### src/rtl/writeback_pkg.sv
// writeback_pkg: shared types, channel-index width and load-data extraction
// for writeback_arbiter and its per-channel FIFOs.
package writeback_pkg;

  localparam int XLEN    = 64;
  localparam int CHW_MIN = 1;

  typedef logic [XLEN-1:0] word_t;

  typedef enum logic [1:0] {
    BYTE  = 2'd0,
    HALF  = 2'd1,
    WORD  = 2'd2,
    DWORD = 2'd3
  } msize_t;

  typedef struct packed {
    word_t      pc;
    word_t      result;
    word_t      rdata;
    logic       memread;
    msize_t     msize;
    logic       is_unsigned;
    logic       regwrite;
    logic [4:0] wa;
  } wb_req_t;

  function automatic int ch_width(int n);
    return (n > 1) ? $clog2(n) : CHW_MIN;
  endfunction

  // Low address bits below the access size are ignored (lane alignment).
  function automatic word_t load_extract(
    word_t      rdata,
    logic [2:0] lo,
    msize_t     sz,
    logic       uns
  );
    word_t sh;
    word_t res;
    sh  = '0;
    res = rdata;
    unique case (sz)
      BYTE: begin
        sh  = rdata >> {lo, 3'b000};
        res = {{56{sh[7] & ~uns}}, sh[7:0]};
      end
      HALF: begin
        sh  = rdata >> {lo[2:1], 4'b0000};
        res = {{48{sh[15] & ~uns}}, sh[15:0]};
      end
      WORD: begin
        sh  = rdata >> {lo[2], 5'b00000};
        res = {{32{sh[31] & ~uns}}, sh[31:0]};
      end
      default: res = rdata;
    endcase
    return res;
  endfunction

endpackage

### src/rtl/writeback_arbiter_if.sv
// writeback_arbiter_if: producer-side bundle of NCH writeback request lanes.
// master = producers (execute/memory back-ends), slave = writeback_arbiter.
interface writeback_arbiter_if #(
  parameter int NCH = 3
) ();
  import writeback_pkg::*;

  logic [NCH-1:0]      in_valid;
  logic [NCH-1:0]      in_ready;
  logic [NCH*XLEN-1:0] in_pc;
  logic [NCH*XLEN-1:0] in_result;
  logic [NCH*XLEN-1:0] in_rdata;
  logic [NCH-1:0]      in_memread;
  logic [NCH*2-1:0]    in_msize;
  logic [NCH-1:0]      in_unsigned;
  logic [NCH-1:0]      in_regwrite;
  logic [NCH*5-1:0]    in_wa;

  modport master (
    output in_valid,
    output in_pc,
    output in_result,
    output in_rdata,
    output in_memread,
    output in_msize,
    output in_unsigned,
    output in_regwrite,
    output in_wa,
    input  in_ready
  );

  modport slave (
    input  in_valid,
    input  in_pc,
    input  in_result,
    input  in_rdata,
    input  in_memread,
    input  in_msize,
    input  in_unsigned,
    input  in_regwrite,
    input  in_wa,
    output in_ready
  );

endinterface

### src/rtl/wb_fifo.sv
// wb_fifo: per-channel writeback request FIFO with wrap-bit pointers and
// a destination-register mask of every occupied slot.
module wb_fifo
  import writeback_pkg::*;
#(
  parameter int DEPTH = 4
) (
  input  logic        clk,
  input  logic        reset,
  input  logic        push,
  input  wb_req_t     wdata,
  input  logic        pop,
  output wb_req_t     rdata,
  output logic        empty,
  output logic        full,
  output logic [31:0] pend
);

  localparam int AW = $clog2(DEPTH);

  wb_req_t     mem [DEPTH];
  logic [AW:0] wr_ptr;
  logic [AW:0] rd_ptr;
  logic [AW:0] count;
  logic        do_push;
  logic        do_pop;

  assign count   = wr_ptr - rd_ptr;
  assign empty   = (wr_ptr == rd_ptr);
  assign full    = (wr_ptr[AW] != rd_ptr[AW]) &&
                   (wr_ptr[AW-1:0] == rd_ptr[AW-1:0]);
  assign do_push = push && !full;
  assign do_pop  = pop && !empty;
  assign rdata   = mem[rd_ptr[AW-1:0]];

  always_ff @(posedge clk or posedge reset) begin
    if (reset) begin
      wr_ptr <= '0;
      rd_ptr <= '0;
    end else begin
      if (do_push) wr_ptr <= wr_ptr + 1'b1;
      if (do_pop)  rd_ptr <= rd_ptr + 1'b1;
    end
  end

  always_ff @(posedge clk) begin
    if (do_push) mem[wr_ptr[AW-1:0]] <= wdata;
  end

  // A slot is live when its distance from the read index is below count.
  always_comb begin
    logic [AW-1:0] off;
    pend = '0;
    off  = '0;
    for (int i = 0; i < DEPTH; i++) begin
      off = AW'(i) - rd_ptr[AW-1:0];
      if (({1'b0, off} < count) && mem[i].regwrite &&
          (mem[i].wa != 5'd0))
        pend[mem[i].wa] = 1'b1;
    end
  end

endmodule

### src/rtl/writeback_arbiter.sv
// writeback_arbiter: NCH request FIFOs retired round-robin into a registered
// regfile write/commit port. `WBARB_PERF_EN adds stall/retire counters.
module writeback_arbiter
  import writeback_pkg::*;
#(
  parameter  int NCH   = 3,
  parameter  int DEPTH = 4,
  localparam int CHW   = ch_width(NCH)
) (
  input  logic               clk,
  input  logic               reset,
  writeback_arbiter_if.slave in_if,
  output logic               rf_valid,
  output logic [4:0]         rf_wa,
  output word_t              rf_wd,
  output logic               commit_valid,
  output logic [CHW-1:0]     commit_ch,
  output word_t              commit_pc,
  output logic [31:0]        pending
`ifdef WBARB_PERF_EN
  ,
  output logic [NCH*32-1:0]  perf_stall,
  output logic [31:0]        perf_retire
`endif
);

  wb_req_t        req   [NCH];
  wb_req_t        head  [NCH];
  logic [31:0]    fpend [NCH];
  logic [NCH-1:0] empty;
  logic [NCH-1:0] full;
  logic [NCH-1:0] grant;
  logic [CHW-1:0] rr;
  logic [CHW-1:0] gidx;
  logic           gvalid;
  wb_req_t        sel;
  word_t          sel_wd;

  for (genvar c = 0; c < NCH; c++) begin : g_ch
    assign req[c].pc          = in_if.in_pc[c*XLEN +: XLEN];
    assign req[c].result      = in_if.in_result[c*XLEN +: XLEN];
    assign req[c].rdata       = in_if.in_rdata[c*XLEN +: XLEN];
    assign req[c].memread     = in_if.in_memread[c];
    assign req[c].msize       = msize_t'(in_if.in_msize[c*2 +: 2]);
    assign req[c].is_unsigned = in_if.in_unsigned[c];
    assign req[c].regwrite    = in_if.in_regwrite[c];
    assign req[c].wa          = in_if.in_wa[c*5 +: 5];

    wb_fifo #(
      .DEPTH (DEPTH)
    ) u_fifo (
      .clk   (clk),
      .reset (reset),
      .push  (in_if.in_valid[c]),
      .wdata (req[c]),
      .pop   (grant[c]),
      .rdata (head[c]),
      .empty (empty[c]),
      .full  (full[c]),
      .pend  (fpend[c])
    );
  end

  assign in_if.in_ready = ~full;

  // First non-empty channel at or after the round-robin pointer wins.
  always_comb begin
    logic [CHW-1:0] idx;
    grant  = '0;
    gvalid = 1'b0;
    gidx   = '0;
    idx    = '0;
    for (int k = 0; k < NCH; k++) begin
      idx = CHW'((int'(rr) + k) % NCH);
      if (!gvalid && !empty[idx]) begin
        gvalid = 1'b1;
        gidx   = idx;
      end
    end
    if (gvalid) grant[gidx] = 1'b1;
  end

  assign sel    = head[gidx];
  assign sel_wd = sel.memread ?
                  load_extract(sel.rdata, sel.result[2:0],
                               sel.msize, sel.is_unsigned) :
                  sel.result;

  always_ff @(posedge clk or posedge reset) begin
    if (reset) begin
      rr <= '0;
    end else if (gvalid) begin
      rr <= (int'(gidx) == NCH - 1) ? '0 : gidx + 1'b1;
    end
  end

  always_ff @(posedge clk or posedge reset) begin
    if (reset) begin
      rf_valid     <= 1'b0;
      rf_wa        <= '0;
      rf_wd        <= '0;
      commit_valid <= 1'b0;
      commit_ch    <= '0;
      commit_pc    <= '0;
    end else if (gvalid) begin
      rf_valid     <= sel.regwrite && (sel.wa != 5'd0);
      rf_wa        <= sel.wa;
      rf_wd        <= sel_wd;
      commit_valid <= 1'b1;
      commit_ch    <= gidx;
      commit_pc    <= sel.pc;
    end else begin
      rf_valid     <= 1'b0;
      commit_valid <= 1'b0;
    end
  end

  // rf_valid already implies regwrite with a non-zero destination.
  always_comb begin
    pending = rf_valid ? (32'd1 << rf_wa) : 32'd0;
    for (int c = 0; c < NCH; c++) pending |= fpend[c];
  end

`ifdef WBARB_PERF_EN
  logic [31:0] stall_cnt [NCH];

  for (genvar c = 0; c < NCH; c++) begin : g_perf
    always_ff @(posedge clk or posedge reset) begin
      if (reset) begin
        stall_cnt[c] <= '0;
      end else if (in_if.in_valid[c] && full[c] &&
                   (stall_cnt[c] != 32'hFFFF_FFFF)) begin
        stall_cnt[c] <= stall_cnt[c] + 32'd1;
      end
    end
    assign perf_stall[c*32 +: 32] = stall_cnt[c];
  end

  always_ff @(posedge clk or posedge reset) begin
    if (reset) begin
      perf_retire <= '0;
    end else if (commit_valid && (perf_retire != 32'hFFFF_FFFF)) begin
      perf_retire <= perf_retire + 32'd1;
    end
  end
`endif

endmodule

### src/flat_wrapper.sv
// flat-port wrapper written by rule: the top's interface ports become plain ports
module writeback_arbiter_flat import writeback_pkg::*;
#(
  parameter  int NCH   = 3,
  parameter  int DEPTH = 4,
  localparam int CHW   = ch_width(NCH)
)
  (clk, reset, rf_valid, rf_wa, rf_wd, commit_valid, commit_ch, commit_pc, pending, in_if_in_valid, in_if_in_pc, in_if_in_result, in_if_in_rdata, in_if_in_memread, in_if_in_msize, in_if_in_unsigned, in_if_in_regwrite, in_if_in_wa, in_if_in_ready);
  writeback_arbiter_if #(.NCH(NCH)) in_if_i ();
  input  logic clk;
  input  logic reset;
  output logic rf_valid;
  output logic [4:0] rf_wa;
  output word_t rf_wd;
  output logic commit_valid;
  output logic [CHW-1:0] commit_ch;
  output word_t commit_pc;
  output logic [31:0] pending;
  input wire logic [$bits(in_if_i.in_valid)-1:0] in_if_in_valid;
  input wire logic [$bits(in_if_i.in_pc)-1:0] in_if_in_pc;
  input wire logic [$bits(in_if_i.in_result)-1:0] in_if_in_result;
  input wire logic [$bits(in_if_i.in_rdata)-1:0] in_if_in_rdata;
  input wire logic [$bits(in_if_i.in_memread)-1:0] in_if_in_memread;
  input wire logic [$bits(in_if_i.in_msize)-1:0] in_if_in_msize;
  input wire logic [$bits(in_if_i.in_unsigned)-1:0] in_if_in_unsigned;
  input wire logic [$bits(in_if_i.in_regwrite)-1:0] in_if_in_regwrite;
  input wire logic [$bits(in_if_i.in_wa)-1:0] in_if_in_wa;
  output wire logic [$bits(in_if_i.in_ready)-1:0] in_if_in_ready;
  assign in_if_i.in_valid = in_if_in_valid;
  assign in_if_i.in_pc = in_if_in_pc;
  assign in_if_i.in_result = in_if_in_result;
  assign in_if_i.in_rdata = in_if_in_rdata;
  assign in_if_i.in_memread = in_if_in_memread;
  assign in_if_i.in_msize = in_if_in_msize;
  assign in_if_i.in_unsigned = in_if_in_unsigned;
  assign in_if_i.in_regwrite = in_if_in_regwrite;
  assign in_if_i.in_wa = in_if_in_wa;
  assign in_if_in_ready = in_if_i.in_ready;
  writeback_arbiter #(.NCH(NCH), .DEPTH(DEPTH)) u_core (.clk(clk), .reset(reset), .in_if(in_if_i), .rf_valid(rf_valid), .rf_wa(rf_wa), .rf_wd(rf_wd), .commit_valid(commit_valid), .commit_ch(commit_ch), .commit_pc(commit_pc), .pending(pending));
endmodule
### config.mk
export PLATFORM = ihp-sg13g2
export DESIGN_NAME = writeback_arbiter_flat
export DESIGN_NICKNAME = d
export VERILOG_FILES = /design/src/rtl/writeback_pkg.sv /design/src/rtl/writeback_arbiter_if.sv /design/src/rtl/wb_fifo.sv /design/src/rtl/writeback_arbiter.sv /design/src/flat_wrapper.sv
export SDC_FILE = /design/constraint.sdc
export NUM_CORES = 2
export LEC_CHECK = 0
export BUFFER_PORTS_ARGS = -buffer_cell sg13g2_buf_2
export CAP_MARGIN = 10
export CORE_UTILIZATION = 35
export CTS_CLUSTER_DIAMETER = 80
export DETAILED_ROUTE_END_ITERATION = 10
export HOLD_SLACK_MARGIN = 0.05
export SYNTH_ARGS = -nofsm -noshare
export SYNTH_HDL_FRONTEND = slang
export SYNTH_SLANG_ARGS = --single-unit
### constraint.sdc
create_clock -name clk -period 3.4 [get_ports clk]
set_input_delay 0.34 -clock clk [delete_from_list [all_inputs] [get_ports clk]]
set_output_delay 0.34 -clock clk [all_outputs]
set_load 0.005 [all_outputs]
-- Word-level counts from Yosys, hierarchy flattened
Memories as Yosys holds them, arrays and structs flattened.
Cells that the tools add are included.
- output and inout port bits: 172
- bits in registers: 157
- memory bits (writable): 2424
- word-level logic and storage cells: 257
- input port bits: 611
- memories kept: 3
- memory list (name ; words ; width ; rd ports ; clocked after Yosys merged registers in ; wr ports ; RTL line ; RTL):
    u_core.g_ch[0].u_fifo.mem ; 4 ; 202 ; 5 ; 0 ; 1 ; wb_fifo.sv:21 ; wb_req_t mem [DEPTH];
    u_core.g_ch[1].u_fifo.mem ; 4 ; 202 ; 5 ; 0 ; 1 ; wb_fifo.sv:21 ;
    u_core.g_ch[2].u_fifo.mem ; 4 ; 202 ; 5 ; 0 ; 1 ; wb_fifo.sv:21 ;
- bitwise logic cells: 18
- add/sub/neg operators: 24
- shift-type cells: 4
- divide/modulo/power cells: 3
- muxes and demuxes: 66
- $lt $le $gt $ge: 42
- reductions and logical operators: 72
- equality and inequality tests: 12
- operators by type and width (cell ; count):
    32-bit 2-to-1 mux ; 13
    202-bit binary-select mux with 2-bit select ; 1
    202-bit 2-to-1 mux ; 2
    32-bit bitwise OR ; 12
    64-bit one-hot mux with 3 select lines ; 1
    5-bit by 6-bit < comparator with 1-bit output (second input constant) ; 12
    5-bit nonzero test ; 13
    32-bit by 3-bit remainder unit with 32-bit output (second input constant) ; 2
    64-bit 2-to-1 mux ; 1
    64-bit by 6-bit right shift with 16-bit output ; 1
    64-bit by 6-bit right shift with 32-bit output ; 1
    64-bit by 6-bit right shift with 8-bit output ; 1
    1-bit demux with 5-bit select ; 12
    5-bit by 1-bit greater-or-equal comparator with 1-bit output (second input constant) ; 12
    1-bit logical AND ; 49
    2-bit by 3-bit < comparator with 1-bit output ; 12
    3-bit by 3-bit remainder unit with 32-bit output (second input constant) ; 1
    1-bit by 5-bit << shifter with 32-bit output (first input constant) ; 1
    1-bit 2-to-1 mux ; 27
    3-bit by 1-bit adder with 3-bit output (second input constant) ; 6
    2-bit by 3-bit < comparator with 1-bit output (second input constant) ; 4
    1-bit by 2-bit subtractor with 2-bit output (first input constant) ; 6
    2-bit subtractor (first input constant) ; 6
    3-bit equality test ; 3
    20 further kinds ; 42

-- Depth between registers and ports, before layout
- depth after elaboration: 18
- gate-level depth with buffers: 20
- depth with buffers taken out: 10

-- Hierarchy
A second synthesis with hierarchy kept.
- cell total of the unflattened synthesis: 8455
- area total of the unflattened synthesis: 229857.6 sq um
- by module, submodules not included (module ; sequential area each (sq um) ; cells each ; instances ; area each (sq um)):
    wb_fifo (u_core.g_ch[2].u_fifo) ; 39876.9 ; 2350 ; 1 ; 69804.3
    wb_fifo (u_core.g_ch[0].u_fifo) ; 39876.9 ; 2297 ; 1 ; 69423.3
    wb_fifo (u_core.g_ch[1].u_fifo) ; 39876.9 ; 2303 ; 1 ; 68625.0
    writeback_arbiter ; 6760.5 ; 1505 ; 1 ; 22005.0

-- Worst setup path before layout
No wires, ideal clock.
- path type: register -> register
- start: register u_core.g_ch[0].u_fifo.rd_ptr[1]
- end: register u_core.rf_wd[41]
- slack: 1.052 ns
- period minus slack after synthesis: 2.348 ns
- buffers on the path: 9
- setup time: 0.117 ns
- stages on the path, launching flop included: 20
- data required time: 3.283 ns
- arrival: 2.231 ns
- cells stage by stage: dfrbpq_1 -> buf_8 -> nor2b_2 -> buf_2 -> or4_1 -> buf_8 -> a21o_1 -> buf_8 -> a221oi_1 -> a21o_2 -> buf_8 -> buf_16 -> mux2_1 -> a221oi_1 -> buf_4 -> a221oi_1 -> buf_8 -> buf_16 -> a221oi_1 -> a21o_1
- longest elaborated chain between the ends: 17
- elaborated cells between the ends (all ways): 35
- classes of those cells: eq/ne: 3; shift: 3; mux: 17; bitwise: 5; reduce/logical: 6; memory: 1
- RTL lines (item ; RTL line ; RTL):
    start: declaration ; wb_fifo.sv:23 ; logic [AW:0] rd_ptr;
    start signal: assignment ; wb_fifo.sv:42 ; if (do_pop) rd_ptr <= rd_ptr + 1'b1;
    3-bit equality test ; wb_fifo.sv:29 ; assign empty = (wr_ptr == rd_ptr);
    1-bit binary-select mux with 2-bit select ; writeback_arbiter.sv:75 ; if (!gvalid && !empty[idx]) begin
    1-bit 2-to-1 mux (not written as such) ; writeback_arbiter.sv:75 ;
    1-bit zero test ; writeback_arbiter.sv:75 ;
    1-bit logical AND ; writeback_arbiter.sv:75 ;
    1-bit 2-to-1 mux ; writeback_arbiter.sv:75 ;
    1-bit zero test ; writeback_arbiter.sv:75 ;
    1-bit logical AND ; writeback_arbiter.sv:75 ;
    2-bit 2-to-1 mux ; writeback_arbiter.sv:75 ;
    2-bit NOT with 3-bit output (not written as such) ; writeback_arbiter.sv:83 ; assign sel = head[gidx];
    202-bit binary-select mux with 2-bit select ; writeback_arbiter.sv:83 ;
    202-bit 2-to-1 mux (not written as such) (2 in series) ; writeback_arbiter.sv:83 ;
    64-bit by 6-bit right shift with 32-bit output, or another cell as far along ; writeback_pkg.sv:53 ; sh = rdata >> {lo[2], 5'b00000};
    1-bit bitwise AND (on tied branches) ; writeback_pkg.sv:54, writeback_pkg.sv:46, writeback_pkg.sv:50 ;
    64-bit one-hot mux with 3 select lines ; writeback_pkg.sv:43 ; unique case (sz)
    64-bit 2-to-1 mux ; writeback_arbiter.sv:84 ; assign sel_wd = sel.memread ?
    end signal: assignment ; writeback_arbiter.sv:108 ; rf_wd <= sel_wd;
    end: declaration ; writeback_arbiter.sv:15 ; output word_t rf_wd,
Several ways; a longest one is shown, not always the timed one. The select of a mux whose other input is x is not followed.
A chain may end at the register's enable or synchronous reset.

-- Worst setup path in the final report
- start: register u_core.g_ch[0].u_fifo.rd_ptr[0]
- end: register u_core.rf_wd[4]
- longest elaborated chain between the ends: 16
- elaborated cells between the ends (all ways): 31
- classes of those cells: eq/ne: 3; shift: 3; mux: 17; bitwise: 1; reduce/logical: 6; memory: 1
- RTL lines (item ; RTL line):
    3-bit equality test ; wb_fifo.sv:29
    1-bit binary-select mux with 2-bit select ; writeback_arbiter.sv:75
    1-bit 2-to-1 mux (not written as such) ; writeback_arbiter.sv:75
    1-bit zero test ; writeback_arbiter.sv:75
    1-bit logical AND ; writeback_arbiter.sv:75
    1-bit 2-to-1 mux ; writeback_arbiter.sv:75
    1-bit zero test ; writeback_arbiter.sv:75
    1-bit logical AND ; writeback_arbiter.sv:75
    2-bit 2-to-1 mux ; writeback_arbiter.sv:75
    2-bit NOT with 3-bit output (not written as such) ; writeback_arbiter.sv:83
    202-bit binary-select mux with 2-bit select ; writeback_arbiter.sv:83
    202-bit 2-to-1 mux (not written as such) (2 in series) ; writeback_arbiter.sv:83
    64-bit by 6-bit right shift with 32-bit output, or another cell as far along ; writeback_pkg.sv:53
    64-bit one-hot mux with 3 select lines ; writeback_pkg.sv:43
    64-bit 2-to-1 mux ; writeback_arbiter.sv:84
Several ways; a longest one is shown, not always the timed one. The select of a mux whose other input is x is not followed.

==> impl_metrics.py <==
metrics = {
    "grt": {
        "grt_usage_pct": 9.92,
        "overflow": 0,
        "grt_pass1_wl_um": 777000,
        "grt_max_degree": 17,
        "antenna_found_initial": 87,
        "grt_pass1_vias": 86700,
    },
    "placement": {
        "hpwl_um": 452000,
        "port_buffers": 782,
        "gp_congestion": 0.573,
    },
    "finish": {
        "drive_gt1_share_pct": 11.6,
        "fill_cells": 35800,
        "seq_area_um2": 126000,
        "layout_commonest_cell": "dfrbpq_1",
        "multi_input_area_um2": 86500,
        "synthToLayoutAreaGrowth_pct": 23.4,
        "finish.net_count": 13400,
        "layout_common_cells": "2579 x dfrbpq_1, 2543 x mux2_1, 2424 x tiehi, 921 x buf_2, 797 x buf_1",
    },
    "detailed_routing": {
        "remaining_drc_errors": 0,
        "wirelength_um": 562000,
        "vias": 80400,
        "wire_per_inst_um": 43.6,
        "first_pass_iters": 5,
        "wl_metal4_um": 19800,
        "wl_metal3_um": 258000,
        "vias_per_cell": 6.23,
        "metal2Wirelength_um": 281000,
        "top_layer_used": "Metal5",
        "drt_iter0_drc": 5177,
        "drtAntennaViolNets": 0,
    },
    "synth": {
        "synth.distinct_cells": 38,
        "synth_cells": 8982,
        "synth.cell_area_um2": 225000,
        "synth_seq_area_share_pct": 56.2,
        "ys_seq_elements": 2580,
        "synth_ff_type": "dfrbpq_1",
        "ys_warn_count": 1,
        "synth_area_per_cell_um2": 25.0,
    },
    "timing": {
        "hold_viol": 0,
        "slew-limit-headroom_pct": 66.9,
        "max_freq_mhz": 318,
        "fin_tns_setup_ns": 0,
        "worst_pin_slew_ns": 0.829,
        "drv_fanout": 4,
        "rsz0062_at_grt": "false",
        "finalSetupViolations": 0,
        "skew_ns": 0.0254,
        "min_period_ns": 3.14,
        "slew_viol_final": 0,
        "period_share_pct": 92.4,
    },
    "critical_path": {
        "crit_fanout": 8,
        "crit_type": "reg2reg",
        "slowest_stage": "buf_1",
        "crit_chain": "buf_2, buf_1, buf_1, buf_1, mux4_1, mux2_1, mux2_1, mux4_1, a221oi_1, a21oi_1",
        "required_ns": 3.78,
        "crit_top_cell": "buf_1",
        "arrival_ns": 3.52,
        "start_kind": "register",
        "cp_slowest_stage_delay_ns": 0.44,
        "end_kind": "register",
    },
    "die": {
        "io_pins": 783,
        "die-area_um2": 700000,
        "start_util_pct": 35.2,
        "die_x_um": 837,
        "placementRows": 211,
        "tap_cells": 0,
        "core_area_um2": 639000,
        "die_height_um": 837,
    },
    "cts": {
        "cts_tree": "done",
        "clk_latency_ns": 0.51,
        "cts_sinks": 2580,
        "h-tree-depth": 6,
        "cts-root-buf": "buf_16",
        "numCtsBuffers": 404,
        "clk_pin_slew_ns": 0.03,
        "clockBufferDepth": 4,
    },
    "status": {
        "status": "finished, violations left",
        "violations": "max-fanout violations",
    },
    "worst_hold_path": {
        "min_path_type": "reg2reg",
    },
    "flow_run": {
        "drv_cap": 0,
    },
}
==> flip-flops by register name, summed over array words and instances, names as in the netlist <==
signal / flops
u_core.commit_ch: 1
u_core.commit_pc: 64
u_core.commit_valid: 1
u_core.g_ch.u_fifo.mem: 2424
u_core.g_ch.u_fifo.rd_ptr: 9
u_core.g_ch.u_fifo.wr_ptr: 9
u_core.rf_valid: 1
u_core.rf_wa: 5
u_core.rf_wd: 64
u_core.rr: 2
==> what timing repair did <==
item	4_1_cts	5_1_grt
pin swaps	0	5
hold buffers	609	0
endpoints found under the setup margin	22	50
endpoints found under the hold margin	2428	0
setup buffers	0	5
gates resized for setup	2	18
==> critical path, delay by kind of cell (launching register included) <==
family	cells	cell delay, ns
flops	1	0.21
compound gates	2	0.40
buf+inv	4	1.36
mux	4	1.04
==> final timing paths <==
| kind | start | endpoint | slack, ns | cells past startpoint |
|---|---|---|---|---|
| min reg2reg | u_core.rf_wd[24] | u_core.rf_wd[24] | 0.29 | 2 |
| min in group asynchronous | reset | u_core.commit_pc[45] | 0.65 | 2 |
| min | u_core.rf_wd[24] | u_core.rf_wd[24] | 0.29 | 2 |
| max | u_core.g_ch[0].u_fifo.rd_ptr[0] | u_core.rf_wd[4] | 0.26 | 10 |
| max reg2reg | u_core.g_ch[0].u_fifo.rd_ptr[0] | u_core.rf_wd[4] | 0.26 | 10 |
| max in group asynchronous | reset | u_core.commit_pc[16] | 2.04 | 5 |
==> cell usage after synthesis (all sizes together), types with 24 or more instances <==
cell type / n / area, um2
a21o: 73 / 929
a21oi: 192 / 1750
a221oi: 139 / 2020
a22oi: 169 / 1830
and2: 158 / 1430
buf: 1409 / 11700
dfrbpq: 2580 / 126000
inv: 83 / 452
mux2: 2544 / 46200
mux4: 613 / 23400
nand2: 258 / 1880
nand2b: 46 / 417
nand3: 99 / 898
nand4: 31 / 337
nor2: 133 / 965
nor2b: 73 / 670
nor3: 49 / 452
o21ai: 232 / 2100
or2: 24 / 218
==> cell families after synthesis <==
| kind of cell | Yosys count | synth area share [%] |
|---|---|---|
| mux | 3157 | 30.9 |
| xor+xnor | 27 | 0.174 |
| simple gates | 920 | 3.51 |
| buf+inv | 1492 | 5.40 |
| compound gates | 805 | 3.84 |
| other cells | 1 | 0.00323 |
| flops | 2580 | 56.2 |
==> layout make-up <==
cell class	count	area share, %
Antenna cell	13	0.0255
Clock buffer	463	7.55
Clock inverter	25	0.0653
Inverter	83	0.163
Multi-Input combinational cell	4909	31.2
Sequential cell	2580	45.5
Tie cell	2424	6.34
Timing Repair Buffer	2399	9.19
==> metal layers <==
| metal | up-vias | track usage (%) |
|---|---|---|
| Metal1 | 40300 | - |
| Metal2 | 37800 | 23.1 |
| Metal3 | 2054 | 16.7 |
| Metal4 | 205 | 0.355 |
| Metal5 | - | 0.110 |
==> stage by stage <==
| stage | area (um2) | cells | hold slack (ns) | util (%) | setup slack [ns] |
|---|---|---|---|---|---|
| detailed placement | 246000 | 11800 | 0.278 | 38.6 | 0.170 |
| floorplan | 243000 | 11400 | 0.266 | - | 0.196 |
| global route | 278000 | 12900 | 0.136 | 43.4 | 0.00362 |
| CTS | 277000 | 12900 | 0.117 | 43.4 | 0.0116 |
| global placement | 246000 | 11800 | 0.276 | 38.6 | 0.171 |
| finish | 278000 | 12900 | 0.286 | 43.5 | 0.259 |
Power is left out: the tool's default activity adds up to more than one toggle a clock period on the data nets, which glitch-free logic cannot reach.
